`config.mk`:
```
export PLATFORM = asap7
export DESIGN_NAME = mips32_prog_loader
export DESIGN_NICKNAME = d
export VERILOG_FILES = /design/src/rtl/mips32_prog_loader.sv
export SDC_FILE = /design/constraint.sdc
export NUM_CORES = 1
export LEC_CHECK = 0
export BUFFER_PORTS_ARGS = -buffer_cell BUFx2_ASAP7_75t_R
export CORE_MARGIN = 1
export CORE_UTILIZATION = 30
export CORNER = BC
export CTS_BUF_LIST = BUFx16f_ASAP7_75t_R
export DETAILED_ROUTE_END_ITERATION = 16
export PLACE_DENSITY = 0.52
export SLEW_MARGIN = 20
export SYNTH_ARGS = -nofsm -noshare
export SYNTH_HDL_FRONTEND = slang
export SYNTH_SLANG_ARGS = --single-unit
export TNS_END_PERCENT = 5
```
`constraint.sdc`:
```
# times in ps, capacitances in fF
create_clock -name clk_1 -period 360 [get_ports clk_1]
set_input_delay 90 -clock clk_1 [delete_from_list [all_inputs] [get_ports clk_1]]
set_output_delay 90 -clock clk_1 [all_outputs]
set_load 1 [all_outputs]
```
`src/rtl/mips32_prog_loader.sv`:
```
// mips32_prog_loader
// Boot-stage program loader for the MIPS32 core. It accepts a framed image
// on a valid/ready word stream: a header word N (data length), N data words,
// then one checksum word C. Each data word goes to the instruction memory
// write port. C must equal the mod-2**32 sum of the data words. The core is
// released from reset only after a frame has loaded and its checksum matched.
//
// Ports:
//   clk_1       single clock, rising edge
//   rst         synchronous active-high reset
//   load_start  one-cycle pulse, starts a new frame (only in IDLE/DONE/ERR)
//   s_valid     stream word valid
//   s_data      stream word
//   s_ready     loader accepts s_data this cycle (HDR/DATA/CKSUM)
//   imem_we     instruction memory write enable (one pulse per data word)
//   imem_addr   instruction memory word address (holds when imem_we=0)
//   imem_wdata  instruction memory write data (holds when imem_we=0)
//   cpu_rst     active-high hold-in-reset to the core
//   busy        a frame is in progress
//   done        last frame loaded and checksum matched
//   err         last frame rejected
//   word_cnt    data words written in the current/last frame
module mips32_prog_loader #(
  parameter int unsigned ADDR_W    = 10,
  parameter int unsigned DEPTH     = 1024,
  parameter int unsigned BASE_ADDR = 0
) (
  input  logic              clk_1,
  input  logic              rst,
  input  logic              load_start,
  input  logic              s_valid,
  input  logic [31:0]       s_data,
  output logic              s_ready,
  output logic              imem_we,
  output logic [ADDR_W-1:0] imem_addr,
  output logic [31:0]       imem_wdata,
  output logic              cpu_rst,
  output logic              busy,
  output logic              done,
  output logic              err,
  output logic [ADDR_W:0]   word_cnt
);

  localparam int unsigned CNT_W = ADDR_W + 1;

  localparam logic [32:0]       DEPTH_L = 33'(DEPTH);
  localparam logic [32:0]       BASE_L  = 33'(BASE_ADDR);
  localparam logic [ADDR_W-1:0] BASE_A  = ADDR_W'(BASE_ADDR);
  localparam logic [CNT_W-1:0]  ONE_C   = CNT_W'(1);

  typedef enum logic [2:0] {
    S_IDLE,
    S_HDR,
    S_DATA,
    S_CKSUM,
    S_DONE,
    S_ERR
  } state_t;

  state_t state, state_nxt;

  logic [31:0]      acc;
  logic [CNT_W-1:0] n_len;

  logic        xfer;
  logic        hdr_zero;
  logic        hdr_bad;
  logic        last_word;
  logic [32:0] hdr_end;

  assign s_ready = (state == S_HDR) || (state == S_DATA) || (state == S_CKSUM);
  assign busy    = s_ready;
  assign xfer    = s_valid && s_ready;

  // Header checks done at full width so a huge N cannot alias into range:
  // reject N above capacity, or any non-empty image ending past DEPTH-1.
  assign hdr_end  = {1'b0, s_data} + BASE_L;
  assign hdr_zero = (s_data == '0);
  assign hdr_bad  = ({1'b0, s_data} > DEPTH_L) || (!hdr_zero && (hdr_end > DEPTH_L));

  // word_cnt doubles as the data index: it counts accepted data words.
  assign last_word = (word_cnt == (n_len - ONE_C));

  always_ff @(posedge clk_1) begin
    if (rst) begin
      state <= S_IDLE;
    end else begin
      state <= state_nxt;
    end
  end

  always_comb begin
    state_nxt = state;
    done      = 1'b0;
    err       = 1'b0;
    cpu_rst   = 1'b1;
    case (state)
      S_IDLE: begin
        if (load_start) state_nxt = S_HDR;
      end
      S_HDR: begin
        if (xfer) begin
          if (hdr_bad)       state_nxt = S_ERR;
          else if (hdr_zero) state_nxt = S_CKSUM;
          else               state_nxt = S_DATA;
        end
      end
      S_DATA: begin
        if (xfer && last_word) state_nxt = S_CKSUM;
      end
      S_CKSUM: begin
        if (xfer) state_nxt = (s_data == acc) ? S_DONE : S_ERR;
      end
      S_DONE: begin
        done    = 1'b1;
        cpu_rst = 1'b0;
        if (load_start) state_nxt = S_HDR;
      end
      S_ERR: begin
        err = 1'b1;
        if (load_start) state_nxt = S_HDR;
      end
      default: state_nxt = S_IDLE;
    endcase
  end

  // Datapath. The write port is registered, so each accepted data word is
  // written in the cycle after its transfer; reset clears imem_we, which
  // drops a write that was accepted but not yet issued.
  always_ff @(posedge clk_1) begin
    if (rst) begin
      imem_we    <= 1'b0;
      imem_addr  <= '0;
      imem_wdata <= '0;
      word_cnt   <= '0;
      acc        <= '0;
      n_len      <= '0;
    end else begin
      imem_we <= 1'b0;
      case (state)
        S_IDLE, S_DONE, S_ERR: begin
          if (load_start) begin
            word_cnt <= '0;
            acc      <= '0;
            n_len    <= '0;
          end
        end
        S_HDR: begin
          if (xfer) begin
            // Cleared for every header so an empty frame checks against 0.
            acc   <= '0;
            n_len <= s_data[CNT_W-1:0];
          end
        end
        S_DATA: begin
          if (xfer) begin
            acc        <= acc + s_data;
            imem_we    <= 1'b1;
            imem_addr  <= BASE_A + word_cnt[ADDR_W-1:0];
            imem_wdata <= s_data;
            word_cnt   <= word_cnt + ONE_C;
          end
        end
        default: ;
      endcase
    end
  end

endmodule

```
== Word level (Yosys, flattened, before mapping) ==
Index checks and enable logic that the tools add are counted.
Word-level totals
  bits in registers: 100
  output and inout bits: 59
Cells by class
  $add $sub $neg: 3
  magnitude comparators: 1
  eq/ne operators: 12
  mux-type cells: 21
  bitwise gates (word level): 1
  reduce and logical (&&, ||, !) cells: 19
Operators with widths (count)
  $mux W32: 3
  $pmux W32 S3: 1
  $pmux W11 S2: 2
  $mux W11: 3
  $add A32 B32 Y32: 1
  $eq A32 B32 Y1: 1
  $gt A32 B11 Y1 const B: 1
  $logic_not A32 Y1: 1
  $mux W3: 5
  $pmux W3 S4: 1
  $add A11 B1 Y11 const B: 1
  $eq A11 B11 Y1: 1
  $sub A11 B1 Y11 const B: 1
  $reduce_and A4 Y1: 2
  $eq A3 B2 Y1 const B: 2
  $eq A3 B3 Y1 const B: 2
  $mux W1: 6
  $ne A2 B2 Y1 const B: 3
  $reduce_and A3 Y1: 2
  $ne A2 B1 Y1 const B: 2
  $reduce_bool A2 Y1: 2
  $eq A3 B1 Y1 const B: 1
  $logic_and A1 B1 Y1: 3
  $logic_not A3 Y1: 1
  7 further kinds: 9

== Logic depth before layout (Yosys ltp) ==
Gate-level depths: netlist of the first run.
  depth in word-level cells: 7
  mapped depth: 11

== Least setup slack after synthesis of the first run ==
OpenSTA, ideal clock, no wires.
  path type: input to register
  start: in s_data[0]
  end: reg acc[30]
  data arrival time: 305.0 ps
  required time: 344.8 ps
  slack: 39.8 ps
  cell stages on the path: 11
  buffers on the path: 1
  cells stage by stage: BUFx2 > AND2x2 > FAx1 > MAJx2 > AOI211x1 > OA21x2 > OR3x1 > AO21x1 > XOR2x2 > AND3x1 > AO21x1
Between the ends
  word-level cells in the longest chain between the ends: 3
RTL lines
  start, declared: RTL line 32  | input logic [31:0] s_data,
  $add A32 B32 Y32: RTL line 157  | acc <= acc + s_data;
  $mux W32: RTL line 156  | if (xfer) begin
  $pmux W32 S3: RTL line 140  | case (state)
  end signal, assigned: RTL line 157
  end, declared: RTL line 62  | logic [31:0] acc;
Every way passes these cells. The select of a mux whose other input is x is not followed.
A chain may end at the register's enable or synchronous reset.

== Worst setup path in the final report of the first run ==
  start: reg state[1]
  end: reg acc[12]
Between the ends
  word-level cells in the longest chain between the ends: 6
  elaborated cells between the ends (all ways): 16
  classes of those cells: eq/ne: 8; mux: 1; reduce/logical: 7
RTL lines
  start, declared: RTL line 60  | state_t state, state_nxt;
  start signal, assigned: RTL line 88  | state <= state_nxt;
  $eq A3 B1 Y1 / $eq A3 B2 Y1 (equally long branches): RTL line 71, 140
  $logic_or A1 B1 Y1 (2 in series): RTL line 71  | assign s_ready = (state == S_HDR) || (state == S_DATA) || (state == S_CKSUM);
  $logic_and A1 B1 Y1: RTL line 73  | assign xfer = s_valid && s_ready;
  $ne A2 B2 Y1 (no source line)
  $reduce_and A4 Y1 (no source line)
Several ways; a longest one is shown, not always the timed one.

==> flow_summary_export.csv, run 1 <==
group,metric,value,unit
min_path,hold_class,"reg2reg",
floorplan,fp.dieW,21.3,µm
outcome,outcome,"completed",
worst_setup_path,timing_worst_setup_path_type,"reg2reg",
logic_synthesis,ys_top_cells_by_count,"INVx1, AO21x1, DFFHQNx1",
power_and_ir_drop,powerDensity,15100,nW/µm²
cts,cts_hold_buffers,0,
floorplan,start_util,30.3,%
drt,vias_per_cell,7.57,
floorplan,die_y,21.3,µm
final_layout,drive_gt1_share,41.2,%
drt,dr_total_vias,8686,
cts,tritoncts,"built",
global_route,grt_max_degree,70,
logic_synthesis,yosysSeqAreaShare,26.2,%
timing,grt_setup_unrepaired,"no",
logic_synthesis,ys_warn_count,1,
timing,drv_slew,0,
worst_setup_path,ff2ff_path_depth,8,
worst_setup_path,worst-path-max-fanout,14,
timing,min_period,299,ps
logic_synthesis,async_flop_share,0,%
cts,cts_buffer_depth,2,
min_path,hold_path_startpoint,"acc[17]$_SDFFE_PP0P_",
worst_setup_path,required,396,ps
flow_run,maxCapViolCount,0,
timing,period_share,82.9,%
timing,setup_viol,0,
cts,clock-sinks,100,
timing,finalSetupTns,0,ps
worst_setup_path,r2r_setup_slack,61,ps
final_layout,ff_latch_area,29.2,µm²
worst_setup_path,critPathArrivalTime,334,ps
logic_synthesis,synth.most_common_cell,"INVx1",
logic_synthesis,synth-compound-area-share,29.9,%
min_path,hold_end,"acc[17]$_SDFFE_PP0P_",
logic_synthesis,syn-num-nets,978,
worst_setup_path,worst_setup_path_end_kind,"register",
logic_synthesis,yosys.area.top_type,"DFFHQNx1",
placement,gp_congestion,0.561,
cts,cts-resized-gates,0,
timing,finClkSkew,4.42,ps
drt,routed_wl,2960,µm
global_route,grt_overflow,0,
final_layout,antenna_cells,0,
floorplan,fp-row-count,71,
logic_synthesis,synth_top_area_share,26.2,%
logic_synthesis,synth_cells,941,
final_layout,nets,1039,
final_layout,utilization,33.4,%
cts,cts_setup_buffers,0,
logic_synthesis,synthXorXnorAreaFrac,9.15,%
drt,drt_iter0_markers,193,
final_layout,fillers,1832,
worst_setup_path,start_kind,"register",
drt,wl_per_cell,2.57,µm
drt,ant_nets,0,
cts,cts_root_buf,"BUFx16f",
floorplan,core_area,369,µm²
placement,hpwl,2210,µm
drt,route.detailed.drc,0,
min_path,hold_depth,1,
cts,numCtsBuffers,9,
worst_setup_path,r2r_end,"acc[12]$_SDFFE_PP0P_",
logic_synthesis,ys_types,44,
floorplan,ioPinCount,95,
timing,hold_viol_final,0,
logic_synthesis,ys_dominant_reg_cell,"DFFHQNx1",
timing,clock.fmax,3350,MHz
logic_synthesis,avgSynthCellArea,0.118,µm²
logic_synthesis,ys_top_cells_by_area,"DFFHQNx1, AO21x1, OA211x2",
cts,clk_pin_slew,11,ps
logic_synthesis,syn_area,111,µm²
floorplan,die-area,453,µm²
drt,drt-pass1-iter-count,4,
cts,htree_levels,3,
logic_synthesis,synth_fa_ha_area_share,1.48,%
logic_synthesis,synth_comb_area_leader,"compound AO/OA/AOI/OAI gates",
power_and_ir_drop,leakage,86.8,nW
global_route,grt_pass1_wl,4440,µm
logic_synthesis,synth-simple-area-share,24.7,%
timing,tightest_slew,116,ps
cts,clk_latency,42,ps
placement,port-buffer-count,94,
timing,slew_headroom,63.6,%
global_route,grt_pass1_vias,7942,
worst_setup_path,r2r-start,"state[1]$_SDFFE_PP0P_",
final_layout,multi_input_area,72.8,µm²
logic_synthesis,ys_seq_elements,100,
final_layout,area_delta_synth_final,10.3,%
power_and_ir_drop,ir_drop,4700,µV
global_route,track_usage,7.84,%
==> layout make-up <==
cell class	instances	share of cell area, %
Clock inverter	6	0.640
Timing Repair Buffer	109	6.73
Tap cell	142	3.37
Multi-Input combinational cell	668	59.1
Inverter	114	4.06
Sequential cell	100	23.7
Clock buffer	9	2.35
==> metal layers <==
layer  routed length (µm)  part of all wire, %  vias to the layer above  GRT usage [%]
M1                      -                    -                     3361              -
M2                   1340                   45                     4887           19.5
M3                   1370                   46                      381           15.0
M4                    175                  5.9                       57           1.73
M5                     73                  2.5                        0           1.93
M6                      0                    0                        0              0
M7                      0                    0                        -              0
==> layout by cell type (no fill, tap or decap), drive strengths merged, types with 10 or more instances in the layout <==
cell	netlist	final
INV	114	119
BUF	59	118
AO21	111	111
DFFHQN	100	100
AND2	73	73
OA211	63	63
XNOR2	52	52
NOR2	44	44
NAND2	40	40
AND3	40	40
OA21	38	38
OR3	24	24
AOI21	24	24
OR2	23	23
OR4	21	21
OAI21	18	18
AND4	12	12
XOR2	11	11
MAJ	11	11
AO221	10	10
==> worst max-delay path, cell delays in order, from the launching register on <==
cell,delay [ps]
DFFHQNx1,60
INVx1,25
AND3x1,23
BUFx3,24
AND2x2,24
AO21x1,45
NOR2x1,45
AO21x1,25
OA21x2,17
==> logic make-up (layout without fill, tap and decap cells) <==
logic type	after synthesis	after routing
AO/OA/AOI/OAI	297	297
XOR/XNOR	63	63
adder cells (fa/ha/maj)	12	12
buffers and inverters	173	238
flip-flops	100	100
AND/OR/NAND/NOR	296	296
==> stage by stage <==
| step | setup WS (ps) | power (mW) | cells | cell area [µm²] | hold slack, ps |
|---|---|---|---|---|---|
| 2_1_floorplan | 39.8 | 1.30 | 941 | 111 | 38.7 |
| 3_3_place_gp | 26.8 | 1.44 | 1133 | 119 | 40.2 |
| 3_5_place_dp | 25.3 | 1.44 | 1133 | 119 | 40.5 |
| 4_1_cts | 62.2 | 1.86 | 1148 | 123 | 40.7 |
| 5_1_grt | 52.0 | 1.92 | 1148 | 123 | 42.0 |
| 6_report | 61.5 | 1.85 | 1148 | 123 | 40.5 |
==> power breakdown <==
| part | internal (mW) | leakage [nW] | switching (mW) |
|---|---|---|---|
| clock | 0.239 | 3.39 | 0.193 |
| combinational | 0.403 | 67.0 | 0.426 |
| sequential | 0.540 | 16.4 | 0.0537 |
==> state kept, by name, summed over array words and instances (netlist names) <==
signal and count:
acc 32, imem_addr 10, imem_wdata 32, imem_we 1, n_len 11, state 3, word_cnt 11
==> how the worst max path moves through the flow <==
stage / startpoint / to / depth (start not counted)
after global routing: state[1]$_SDFFE_PP0P_ / acc[12]$_SDFFE_PP0P_ / 8
after CTS: state[1]$_SDFFE_PP0P_ / acc[12]$_SDFFE_PP0P_ / 8
after detailed placement: s_data[11] / acc[21]$_SDFFE_PP0P_ / 10
final: state[1]$_SDFFE_PP0P_ / acc[12]$_SDFFE_PP0P_ / 8
after global placement: s_data[11] / acc[21]$_SDFFE_PP0P_ / 10
after floorplan: s_data[0] / acc[30]$_SDFFE_PP0P_ / 11
Power figures use the tool's default switching activity.
==> inputs of run 2 (changes only) <==
==> constraint.sdc (replaced) <==
# times in ps, capacitances in fF
create_clock -name clk_1 -period 306 [get_ports clk_1]
set_input_delay 76.5 -clock clk_1 [delete_from_list [all_inputs] [get_ports clk_1]]
set_output_delay 76.5 -clock clk_1 [all_outputs]
set_load 1 [all_outputs]
==> flow_summary_export.csv, run 2 (synthesis gave the netlist of run 1 again) <==
group,metric,value,unit
final_layout,multi_input_area,72.8,µm²
worst_setup_path,r2r_setup_slack,35,ps
worst_setup_path,critPathMaxStageDelay,47,ps
final_layout,utilization,34.6,%
drt,drt_iter0_markers,227,
timing,period_share,88.6,%
drt,wl_per_cell,2.51,µm
timing,min_period,271,ps
timing,grt_setup_unrepaired,"no",
timing,clock.fmax,3690,MHz
floorplan,ioPinCount,95,
drt,vias_per_cell,7.38,
global_route,grt_util_m2,19.1,%
timing,slew_headroom,65.2,%
drt,route.detailed.drc,0,
drt,drt-pass1-iter-count,4,
worst_setup_path,ff2ff_path_depth,11,
floorplan,core_area,369,µm²
cts,clk_pin_slew,12,ps
worst_setup_path,required,332,ps
final_layout,antenna_cells,0,
drt,routed_wl,3000,µm
placement,hpwl,2280,µm
drt,dr_total_vias,8827,
outcome,outcome,"completed",
final_layout,layoutNonFillerInstCount,1196,
floorplan,fp.dieW,21.3,µm
worst_setup_path,timing_worst_setup_path_type,"reg2reg",
final_layout,nets,1086,
cts,cts-resized-gates,0,
final_layout,mostFrequentLayoutCell,"INVx1",
cts,cts_hold_buffers,0,
cts,clk_latency,42,ps
final_layout,drive_gt1_share,43.6,%
min_path,hold_class,"reg2reg",
cts,htree_levels,3,
global_route,grt_overflow,0,
timing,hold_viol_final,0,
placement,dp.cells,1180,
final_layout,area_delta_synth_final,14.5,%
floorplan,fp-row-count,71,
timing,finClkSkew,5.29,ps
worst_setup_path,critPathArrivalTime,297,ps
cts,clock-sinks,100,
worst_setup_path,worst_setup_path_end_kind,"register",
cts,cts_root_buf,"BUFx16f",
timing,hold_slack,39.9,ps
drt,ant_nets,0,
worst_setup_path,crit_chain,"INVx1 -> AND2x2 -> FAx1 -> MAJx2 -> AOI211x1 -> OAI21x1 -> AND2x2 -> OA21x2 -> XNOR2x2 -> OA211x2 -> AOI211x1",
floorplan,start_util,30.3,%
timing,setup_viol,0,
final_layout,final_cell_mix,"INVx1, AO21x1, DFFHQNx1, BUFx2, AND2x2",
placement,gp_congestion,0.569,
placement,port-buffer-count,94,
min_path,hold_path_startpoint,"acc[17]$_SDFFE_PP0P_",
timing,tightest_slew,111,ps
floorplan,die_y,21.3,µm
timing,drv_slew,0,
final_layout,ff_latch_area,29.2,µm²
placement,place_area,124,µm²
global_route,grt-busiest-layer,"M2",
worst_setup_path,start_kind,"register",
power_and_ir_drop,ir_drop,5720,µV
cts,tritoncts,"built",
global_route,track_usage,7.98,%
placement,dp_slack,-5.90,ps
flow_run,maxCapViolCount,0,
worst_setup_path,cp-startpoint,"acc[0]$_SDFFE_PP0P_",
cts,cts_buffer_depth,2,
worst_setup_path,r2r-start,"acc[0]$_SDFFE_PP0P_",
final_layout,top_regs,"acc (32), imem_wdata (32)",
final_layout,fin_area,128,µm²
power_and_ir_drop,leakage,91.1,nW
cts,cts_setup_buffers,0,
global_route,use_m4,2.21,%
power_and_ir_drop,powerDensity,17600,nW/µm²
global_route,m3_usage,15.8,%
global_route,grt_pass1_wl,4500,µm
final_layout,fillers,1822,
floorplan,die-area,453,µm²
worst_setup_path,worst-path-max-fanout,4,
global_route,grt_pass1_vias,7926,
timing,layout_setup_ws,34.9,ps
worst_setup_path,critPathSlowestCell,"DFFHQNx1",
global_route,grt_max_degree,70,
worst_setup_path,crit_path_end,"acc[10]$_SDFFE_PP0P_",
cts,numCtsBuffers,9,
worst_setup_path,r2r_end,"acc[10]$_SDFFE_PP0P_",
[run 2: area by class of cell]
class,instances,area share (%)
Tap cell,142,3.24
Inverter,114,3.92
Timing Repair Buffer,156,9.94
Sequential cell,100,22.8
Multi-Input combinational cell,668,57.0
Clock buffer,10,2.51
Clock inverter,6,0.514
[run 2: how the worst min path moves through the flow]
stage                     cells after the start                   end  slack (ps)
after global routing                          1  acc[17]$_SDFFE_PP0P_          41
after CTS                                     1  acc[17]$_SDFFE_PP0P_          40
after detailed placement                      1  acc[17]$_SDFFE_PP0P_          40
after global placement                        1  acc[17]$_SDFFE_PP0P_          40
final                                         1  acc[17]$_SDFFE_PP0P_          40
after floorplan                               1  acc[17]$_SDFFE_PP0P_          39
[run 2: critical path: cells and delay by family (launching register included)]
kind,cells,cell delay (ps)
xor+xnor,1,26
simple gates,2,41
flops,1,47
buf+inv,1,12
compound gates,5,83
fa+ha+maj,2,46
[run 2: routing by layer]
layer	part of all wire (%)	routed length (µm)
M4	6.9	206
M2	43	1300
M5	2.5	74
M7	0	0
M3	47	1420
M6	0	0
[run 2: per-stage QoR]
stage	TNS (ps)	total power, mW
finish	0	2.25
global route	0	2.32
CTS	0	2.26
detailed placement	-8.94	1.73
global placement	-5.75	1.74
floorplan	0	1.53
[run 2: power by group]
part	internal, mW	total [mW]	leakage [nW]	switching, mW
registers	0.636	0.690	16.4	0.0547
clock network	0.306	0.530	3.57	0.224
logic	0.508	1.03	71.1	0.519
total	1.45	2.25	91.1	0.797
==> inputs of run 3 (changes only) <==
--- a/config.mk
+++ b/config.mk
@@ -6,12 +6,14 @@
 export NUM_CORES = 1
 export LEC_CHECK = 0
 export BUFFER_PORTS_ARGS = -buffer_cell BUFx2_ASAP7_75t_R
+export CAP_MARGIN = 5
 export CORE_MARGIN = 1
 export CORE_UTILIZATION = 30
 export CORNER = BC
 export CTS_BUF_LIST = BUFx16f_ASAP7_75t_R
 export DETAILED_ROUTE_END_ITERATION = 16
 export PLACE_DENSITY = 0.52
+export RECOVER_POWER = 50
 export SLEW_MARGIN = 20
 export SYNTH_ARGS = -nofsm -noshare
 export SYNTH_HDL_FRONTEND = slang
==> flow_summary_export.csv, run 3 (synthesis gave the netlist of run 1 again) <==
group,metric,value,unit
drt,wl_per_cell,2.51,µm
cts,htree_levels,3,
final_layout,nets,1086,
cts,cts_buffer_depth,2,
drt,ant_nets,0,
floorplan,core_area,369,µm²
drt,wl_m4,208,µm
drt,vias_per_cell,7.38,
power_and_ir_drop,ir_drop,5700,µV
worst_setup_path,cp_num_buf_inv,4,
timing,setup_viol,0,
floorplan,die-area,453,µm²
final_layout,area_delta_synth_final,14.3,%
placement,dp.cells,1180,
cts,clk_pin_slew,12,ps
drt,route.detailed.drc,0,
global_route,track_usage,7.98,%
final_layout,antenna_cells,0,
final_layout,drive_gt1_share,43.5,%
drt,routed-wl-m3,1430,µm
cts,cts_setup_buffers,0,
final_layout,top_regs,"acc (32), imem_wdata (32)",
drt,drt_iter0_markers,226,
timing,finClkSkew,5.28,ps
worst_setup_path,cp-startpoint,"s_valid",
cts,numCtsBuffers,9,
timing,drv_slew,0,
drt,drt-pass1-iter-count,3,
power_and_ir_drop,leakage,90.8,nW
worst_setup_path,crit_cells,8,
final_layout,ff_latch_area,29.2,µm²
flow_run,maxCapViolCount,0,
timing,period_share,89.4,%
timing,grt_setup_unrepaired,"no",
placement,hpwl,2280,µm
global_route,grt_pass1_vias,7926,
worst_setup_path,required,339,ps
final_layout,final_cell_mix,"INVx1, AO21x1, DFFHQNx1, BUFx2, AND2x2",
placement,gp_congestion,0.569,
cts,tritoncts,"built",
timing,hold_viol_final,0,
cts,cts_hold_buffers,0,
worst_setup_path,r2r-start,"acc[0]$_SDFFE_PP0P_",
global_route,grt_overflow,0,
floorplan,ioPinCount,95,
timing,clock.fmax,3660,MHz
timing,tightest_slew,115,ps
drt,dr_total_vias,8832,
final_layout,multi_input_area,72.7,µm²
worst_setup_path,start_kind,"primary input",
worst_setup_path,r2r_setup_slack,34,ps
floorplan,fp.dieW,21.3,µm
worst_setup_path,timing_worst_setup_path_type,"in2reg",
worst_setup_path,critPathSlowestCell,"BUFx2",
drt,routed_wl,3010,µm
final_layout,fillers,1823,
final_layout,layoutNonFillerInstCount,1196,
cts,clk_latency,42,ps
worst_setup_path,ff2ff_path_depth,11,
timing,min_period,274,ps
floorplan,fp-row-count,71,
timing,slew_headroom,64.1,%
min_path,hold_class,"reg2reg",
cts,cts-resized-gates,0,
floorplan,die_y,21.3,µm
global_route,grt_pass1_wl,4500,µm
worst_setup_path,worst_setup_path_end_kind,"register",
worst_setup_path,crit_path_end,"acc[0]$_SDFFE_PP0P_",
global_route,grt_max_degree,70,
worst_setup_path,critical-path-top-delay-family,"buffers and inverters",
power_and_ir_drop,powerDensity,17600,nW/µm²
cts,clock-sinks,100,
final_layout,mostFrequentLayoutCell,"INVx1",
outcome,outcome,"completed",
worst_setup_path,crit_chain,"BUFx2 -> BUFx3 -> NAND2x1 -> BUFx2 -> NOR2x1 -> NOR2x1 -> AO221x1 -> INVx1",
drt,wl_m2,1300,µm
worst_setup_path,critPathMaxStageDelay,58,ps
worst_setup_path,critPathArrivalTime,307,ps
floorplan,start_util,30.3,%
worst_setup_path,worst-path-max-fanout,34,
power_and_ir_drop,power.total,2.24,mW
worst_setup_path,r2r_end,"acc[10]$_SDFFE_PP0P_",
cts,cts_root_buf,"BUFx16f",
placement,port-buffer-count,94,
run 3: per-layer routing:
metal  up-vias  GRT usage, %  share of wire (%)
M1        3456             -                  -
M2        4943          19.1                 43
M3         374          15.8                 47
M4          59          2.21                6.9
M5           0          1.67                2.5
M6           0             0                  0
M7           -             0                  0
run 3: worst reg2reg max path, stage by stage (launching register included):
cell and delay (ps):
DFFHQNx1 47, INVx1 12, AND2x2 19, FAx1 22, MAJx2 24, AOI211x1 14
OAI21x1 20, AND2x2 22, OA21x2 17, XNOR2x2 27, OA211x2 23, AOI211x1 11
run 3: cell type report:
cell class / instances / area share [%]
timing repair buffer: 156 / 9.87
inverter: 114 / 3.92
tap: 142 / 3.25
clock inverter: 6 / 0.515
multi-input combinational: 668 / 57.0
sequential: 100 / 22.9
clock buffer: 10 / 2.52
run 3: through the flow:
| stage | instance area (µm²) | util, % | setup TNS, ps | setup WS, ps | hold slack [ps] |
|---|---|---|---|---|---|
| floorplan | 111 | - | 0 | 0.0943 | 38.7 |
| global placement | 124 | 33.6 | -5.75 | -4.68 | 40.0 |
| detailed placement | 124 | 33.6 | -8.94 | -5.90 | 40.0 |
| CTS | 128 | 34.6 | 0 | 34.3 | 40.4 |
| global route | 127 | 34.6 | 0 | 19.4 | 41.1 |
| finish | 127 | 34.6 | 0 | 32.4 | 39.9 |
run 3: worst min-delay path by stage:
stage	startpoint	slack, ps	cells after the start	endpoint
final	acc[17]$_SDFFE_PP0P_	40	1	acc[17]$_SDFFE_PP0P_
after global routing	acc[17]$_SDFFE_PP0P_	41	1	acc[17]$_SDFFE_PP0P_
after CTS	acc[17]$_SDFFE_PP0P_	40	1	acc[17]$_SDFFE_PP0P_
after detailed placement	acc[17]$_SDFFE_PP0P_	40	1	acc[17]$_SDFFE_PP0P_
after global placement	acc[17]$_SDFFE_PP0P_	40	1	acc[17]$_SDFFE_PP0P_
after floorplan	acc[17]$_SDFFE_PP0P_	39	1	acc[17]$_SDFFE_PP0P_
run 3: report_power, final:
group	total, mW	switching [mW]	internal, mW
registers	0.690	0.0547	0.636
clock network	0.530	0.224	0.306
logic	1.02	0.517	0.507
total	2.24	0.796	1.45
